--- config.mk ---
export PLATFORM = ihp-sg13g2
export DESIGN_NAME = elastic_pipe
export DESIGN_NICKNAME = d
export VERILOG_FILES = /design/src/rtl/elastic_pipe.sv
export SDC_FILE = /design/constraint.sdc
export NUM_CORES = 1
export LEC_CHECK = 0
export BUFFER_PORTS_ARGS = -buffer_cell sg13g2_buf_2
export CAP_MARGIN = 5
export CORE_AREA = 25 25 88 91
export DETAILED_ROUTE_END_ITERATION = 8
export DIE_AREA = 0 0 113 116
export HOLD_SLACK_MARGIN = 0.15
export PLACE_DENSITY = 0.49
export REMOVE_ABC_BUFFERS = 1
export SETUP_SLACK_MARGIN = 0.05
export SYNTH_ARGS = -nofsm -noshare
export SYNTH_HDL_FRONTEND = slang
export SYNTH_SLANG_ARGS = --single-unit
--- constraint.sdc ---
create_clock -name clk -period 1.1 [get_ports clk]
set_clock_uncertainty 0.05 [all_clocks]
set_input_delay 0 -clock clk [delete_from_list [all_inputs] [get_ports clk]]
set_output_delay 0 -clock clk [all_outputs]
set_load 0.005 [all_outputs]
--- src/rtl/elastic_pipe.sv ---
// rtl/elastic_pipe.sv - DEPTH-stage registered pipeline with valid/ready, flush and occupancy count
// Each stage loads from upstream whenever it is empty or its own word is moving on.
module elastic_pipe #(
    parameter  int DATA_W = 4,
    parameter  int DEPTH  = 2,
    localparam int CNT_W  = $clog2(DEPTH + 1)
) (
    input  logic              clk,
    input  logic              rst_n,
    input  logic              in_valid,
    input  logic [DATA_W-1:0] in_data,
    output logic              in_ready,
    output logic              out_valid,
    output logic [DATA_W-1:0] out_data,
    input  logic              out_ready,
    input  logic              flush,
    output logic [CNT_W-1:0]  count
);

    logic [DEPTH-1:0]             v_q, v_d;
    logic [DEPTH-1:0][DATA_W-1:0] d_q, d_d;
    logic [DEPTH-1:0]             r;
    logic [DEPTH-1:0]             src_v;
    logic [DEPTH-1:0][DATA_W-1:0] src_d;
    logic                         hole;

    // Ready ripples from the output: a stage can load if any stage at or after it frees up.
    always_comb begin
        hole = out_ready;
        r    = '0;
        for (int k = DEPTH - 1; k >= 0; k--) begin
            hole = hole | ~v_q[k];
            r[k] = hole;
        end
    end

    always_comb begin
        src_v    = '0;
        src_d    = '0;
        src_v[0] = in_valid;
        src_d[0] = in_data;
        for (int k = 1; k < DEPTH; k++) begin
            src_v[k] = v_q[k-1];
            src_d[k] = d_q[k-1];
        end
    end

    always_comb begin
        v_d = v_q;
        d_d = d_q;
        for (int k = 0; k < DEPTH; k++) begin
            if (r[k]) begin
                v_d[k] = src_v[k];
                if (src_v[k]) begin
                    d_d[k] = src_d[k];
                end
            end
        end
        // Flush drops every word but leaves the data registers untouched.
        if (flush) begin
            v_d = '0;
            d_d = d_q;
        end
    end

    always_ff @(posedge clk or negedge rst_n) begin
        if (!rst_n) begin
            v_q <= '0;
            d_q <= '0;
        end else begin
            v_q <= v_d;
            d_q <= d_d;
        end
    end

    always_comb begin
        count = '0;
        for (int k = 0; k < DEPTH; k++) begin
            count = count + CNT_W'(v_q[k]);
        end
    end

    assign in_ready  = r[0] & ~flush;
    assign out_valid = v_q[DEPTH-1] & ~flush;
    assign out_data  = d_q[DEPTH-1];

endmodule
==> results.yml, run 1 <==
outcome:
  status: "finished, final reports clean"
sta:
  hold_slack_ns: 0.269
  grt_setup_unrepaired: "yes"
  setup_slack_ns: 0.0469
  drv_fanout: 0
  slew_viol_final: 0
  slew_headroom_pct: 91.0
  finalCritPeriodShare_pct: 95.7
  final.setup.tns_ns: 0
  worstMarginPinSlew_ns: 0.227
  fin_crit_ns: 1.05
  max_freq_mhz: 950
  finalHoldViolCount: 0
  setup_viol: 0
floorplanning:
  rows: 17
  die-area_um2: 13100
  io_pins: 17
  start_util_pct: 19.5
  taps: 0
  die-width_um: 113
  chipHeight_um: 116
  coreArea_um2: 4010
synthesis:
  syn_inst: 34
  synth.area.top_cells: "dfrbpq_1, mux2_1, nand3b_1"
  synth_top_cell_by_area: "dfrbpq_1"
  synth_area_per_cell_um2: 23.0
  netlist.area_leader.share_pct: 62.6
  yosys_warnings: 1
  yosysSeqAreaShare_pct: 62.6
  synth_cell_type_count: 10
  ys_ff_latch: 10
  syn_area_um2: 782
cells_and_area:
  n_antenna_cell: 0
  drive_gt1_share_pct: 32.8
  nets: 72
  syn_to_final_growth_pct: 40.8
  finish.utilization_pct: 27.5
detailed_routing:
  vias: 299
  drtPass1Iterations: 3
  first_iter_violations: 9
  wl_metal3_um: 778
  wl_per_cell_um: 25.2
  metal2Wirelength_um: 759
  wl_metal4_um: 0
  highest_layer: "Metal3"
  wl_um: 1540
  post-route-drc-count: 0
  antenna_left: 0
  viasPerCell: 4.90
critical_path:
  cp.arrival_ns: 1.05
  startpoint: "out_ready"
  crit_type: "in2reg"
  critPathLaunchType: "primary input"
  reg2reg_from: "v_q[1]"
  cp.required_ns: 1.10
  worst_setup_path_end_kind: "register"
  critPathMaxFanout: 2
  r2r_cells: 3
clocking:
  cts.path.max_buffers: 2
  cts_htree_levels: 1
  clockRootBuffer: "buf_2"
  cts_sinks: 10
  cts_made_buffers: 3
  clk_pin_slew_ns: 0.06
  clock_latency_ns: 0.16
  cts.repair.resized: 0
  cts_tree: "done"
global_route:
  grt_overflow: 0
  grt_pass1_vias: 332
  grt_max_degree: 9
  antenna_found_initial: 0
  grt_pass1_wl_um: 2200
  track_usage_pct: 1.71
min_path:
  whs_path_depth: 1
  hold_start: "d_q[1]"
  hold_class: "reg2reg"
power:
  worst_ir_drop_vdd_mv: 2.38
  p_leak_nw: 188
  powerDensity_nw_per_um2: 773
placed_design:
  hpwl_um: 1170
  gp_congestion: 0.488
  portBuffers: 16
  dpl_worst_slack_ns: 0.184
run:
  maxCapViolations: 0
==> per-stage QoR <==
stage	instances	instance area (µm²)	power, mW
2_1_floorplan	30	753	0.650
3_3_place_gp	47	905	0.722
3_5_place_dp	47	905	0.720
4_1_cts	58	1060	0.859
5_1_grt	61	1100	0.898
6_report	61	1100	0.852
==> worst max-delay path: stages <==
cell	delay, ns
dlygate4sd3_1	0.36
buf_2	0.09
nand3b_1	0.12
a21oi_1	0.10
dlygate4sd3_1	0.38
==> worst paths after layout <==
kind | end | slack [ns]
max in group asynchronous | d_q[3] | 0.39
worst min register to register | out_data[1] | 0.27
worst min-delay path | out_data[1] | 0.27
worst max register to register | v_q[0] | 0.09
min in group asynchronous | v_q[0] | 0.33
worst max-delay path | v_q[0] | 0.05
==> cells by family after synthesis <==
group / after synthesis / synth area share, %
AND/OR/NAND/NOR: 7 / 9.51
XOR/XNOR: 1 / 1.86
AO/OA/AOI/OAI: 2 / 2.32
multiplexers: 8 / 18.6
flip-flops: 10 / 62.6
buffers and inverters: 6 / 5.10
==> layout make-up <==
| cell class | count | area (µm²) |
|---|---|---|
| Sequential cell | 10 | 490 |
| Timing Repair Buffer | 28 | 321 |
| Clock buffer | 3 | 27.2 |
| Inverter | 2 | 10.9 |
| Fill cell | 275 | 2910 |
| Multi-Input combinational cell | 18 | 252 |
==> sequential cells by signal, indices dropped and copies added (netlist names) <==
signal / flops
d_q: 4
out_data: 4
v_q: 2
==> placed cells by master, fill, tap and decap left out <==
cell type      instances
a21oi_1                2
buf_2                 19
nor2b_1                2
nand2b_1               1
buf_4                  1
buf_1                  2
and2_1                 1
mux2_1                 8
dlygate4sd3_1          9
dfrbpq_1              10
xor2_1                 1
nand3b_1               3
inv_1                  2
==> cell usage after synthesis <==
library cell	instances
dfrbpq_1	10
a21oi_1	2
nand3b_1	3
nand2b_1	1
mux2_1	8
inv_1	2
buf_1	4
nor2b_1	2
xor2_1	1
and2_1	1
==> power breakdown <==
group	total [mW]	switching, mW	internal (mW)
clock	0.125	0.0707	0.0542
combinational	0.129	0.0378	0.0915
sequential	0.597	0.0228	0.574
total	0.852	0.131	0.720
==> timing repair <==
action	CTS	global route
setup buffers	0	2
endpoints found under the setup margin	0	1
hold buffers	8	1
hold endpoints to repair	10	1
==> metal layers <==
metal | track usage (%) | vias up
Metal4 | 0 | 0
Metal3 | 3.28 | 0
Metal1 | - | 174
Metal2 | 3.55 | 125
Metal5 | 0 | -
(Power assumes the default switching activity.)
==> inputs of run 2 (changes only) <==
--- a/config.mk
+++ b/config.mk
@@ -8,10 +8,10 @@
 export BUFFER_PORTS_ARGS = -buffer_cell sg13g2_buf_2
 export CAP_MARGIN = 5
 export CORE_AREA = 25 25 88 91
+export CTS_BUF_LIST = sg13g2_buf_8
 export DETAILED_ROUTE_END_ITERATION = 8
 export DIE_AREA = 0 0 113 116
 export HOLD_SLACK_MARGIN = 0.15
-export PLACE_DENSITY = 0.49
 export REMOVE_ABC_BUFFERS = 1
 export SETUP_SLACK_MARGIN = 0.05
 export SYNTH_ARGS = -nofsm -noshare
==> run 2 against run 1 <==
First-iteration DRC count rose to 2.7 times the previous value. Largest power group unchanged. Worst hold slack worse by 0.075 ns. Flip-flop and latch count is the same. Worst setup slack better by 0.081 ns. Non-clock buffer count down 2. Critical endpoint unchanged. Clock power grew 130%. Power up 19%.
==> results.yml, run 2 (synthesis gave the netlist of run 1 again) <==
detailed_routing:
  antenna_left: 0
  viasPerCell: 4.93
  vias: 291
  first_iter_violations: 24
  wl_per_cell_um: 26.4
  drtPass1Iterations: 3
  wl_um: 1560
  post-route-drc-count: 0
clocking:
  cts.path.max_buffers: 2
  clock_latency_ns: 0.12
  cts.repair.resized: 0
  clk_pin_slew_ns: 0.02
  cts_htree_levels: 1
  cts_tree: "done"
  cts_sinks: 10
  cts_made_buffers: 3
  clockRootBuffer: "buf_8"
critical_path:
  cp_cell_sequence: "nand3b_1 > a21oi_1 > dlygate4sd3_1"
  rrSetupSlack_ns: 0.13
  slowest_stage: "dlygate4sd3_1"
  cp.arrival_ns: 0.93
  crit_type: "reg2reg"
  reg2reg_from: "v_q[1]"
  critPathMaxFanout: 5
  r2r_end: "v_q[0]"
  startpoint: "v_q[1]"
  cp.required_ns: 1.06
  critPathLaunchType: "register"
  critPathTopFamily: "buffers and inverters"
  worst_setup_path_end_kind: "register"
  r2r_cells: 3
  critPathBufInv: 1
  critPathMaxStageDelay_ns: 0.37
global_route:
  grt_overflow: 0
  grt_pass1_wl_um: 2430
  grt_pass1_vias: 362
  track_usage_pct: 1.84
  grt_max_degree: 9
  antenna_found_initial: 0
power:
  worst_ir_drop_vdd_mv: 2.20
  p_total_mw: 1.02
  powerDensity_nw_per_um2: 912
  p_leak_nw: 189
placed_design:
  gp_congestion: 0.481
  dpl_worst_slack_ns: 0.189
  portBuffers: 16
cells_and_area:
  layout_common_cells: "buf_2, dfrbpq_1, mux2_1, dlygate4sd3_1"
  syn_to_final_growth_pct: 42.5
  nets: 70
  drive_gt1_share_pct: 32.2
  mostFrequentLayoutCell: "buf_2"
  n_antenna_cell: 0
sta:
  finalHoldViolCount: 0
  hold_slack_ns: 0.194
  setup_slack_ns: 0.128
  worstMarginPinSlew_ns: 0.261
  slew_viol_final: 0
  finalCritPeriodShare_pct: 88.3
  drv_fanout: 0
  slew_headroom_pct: 89.6
  final.setup.tns_ns: 0
  grt_setup_unrepaired: "yes"
  setup_viol: 0
  fin_crit_ns: 0.972
  max_freq_mhz: 1030
outcome:
  status: "finished, final reports clean"
min_path:
  hold_class: "in2reg"
  hold_start: "in_valid"
  whs_path_depth: 3
  hold_end: "d_q[1]"
run:
  maxCapViolations: 0
floorplanning:
  io_pins: 17
  start_util_pct: 19.5
  taps: 0
  rows: 17
  die-width_um: 113
  coreArea_um2: 4010
  die-area_um2: 13100
  chipHeight_um: 116
-- run 2: changes by cell type in the layout (fill, tap and decap cells not counted), sizes merged --
cell         before  now
buf              22   21
dlygate4sd3       9    8
-- run 2: worst register-to-register path: stages, from the launching register on --
cell and delay (ns):
dfrbpq_1 0.22, nand3b_1 0.13, a21oi_1 0.09, dlygate4sd3_1 0.37
-- run 2: area by class of cell --
| cell class | count | area [µm²] |
|---|---|---|
| clock buffers | 3 | 70.8 |
| fillers | 268 | 2900 |
| inverters | 2 | 10.9 |
| multi-input cells | 18 | 252 |
| flip-flops and latches | 10 | 490 |
| repair buffers | 26 | 290 |
-- run 2: how the worst max path moves through the flow --
stage	end	slack [ns]	depth (start not counted)
finish	v_q[0]	0.13	3
detailed placement	d_q[3]	0.19	3
CTS	v_q[0]	0.10	3
global route	d_q[0]	0.05	4
floorplan	d_q[0]	0.31	3
global placement	d_q[0]	0.21	3
-- run 2: routing by layer --
metal | vias to the layer above | routed length, µm | GRT usage (%)
Metal5 | - | 0 | 0
Metal4 | 0 | 7 | 0
Metal3 | 2 | 759 | 3.28
Metal2 | 118 | 792 | 4.15
Metal1 | 171 | - | -
-- run 2: repair_timing --
action	4_1_cts	5_1_grt
hold buffers	8	0
endpoints found under the setup margin	0	1
endpoints found under the hold margin	8	0
setup buffers	0	1
-- run 2: where the power goes --
group | switching (mW) | internal [mW] | total (mW)
Sequential | 0.0233 | 0.578 | 0.602
Clock | 0.0865 | 0.200 | 0.287
Combinational | 0.0394 | 0.0879 | 0.127
-- run 2: metrics by stage --
step	std cells	instance area (µm²)	util (%)
floorplan	30	753	-
global placement	47	905	22.6
detailed placement	47	905	22.6
CTS	58	1110	27.6
global route	59	1110	27.8
finish	59	1110	27.8
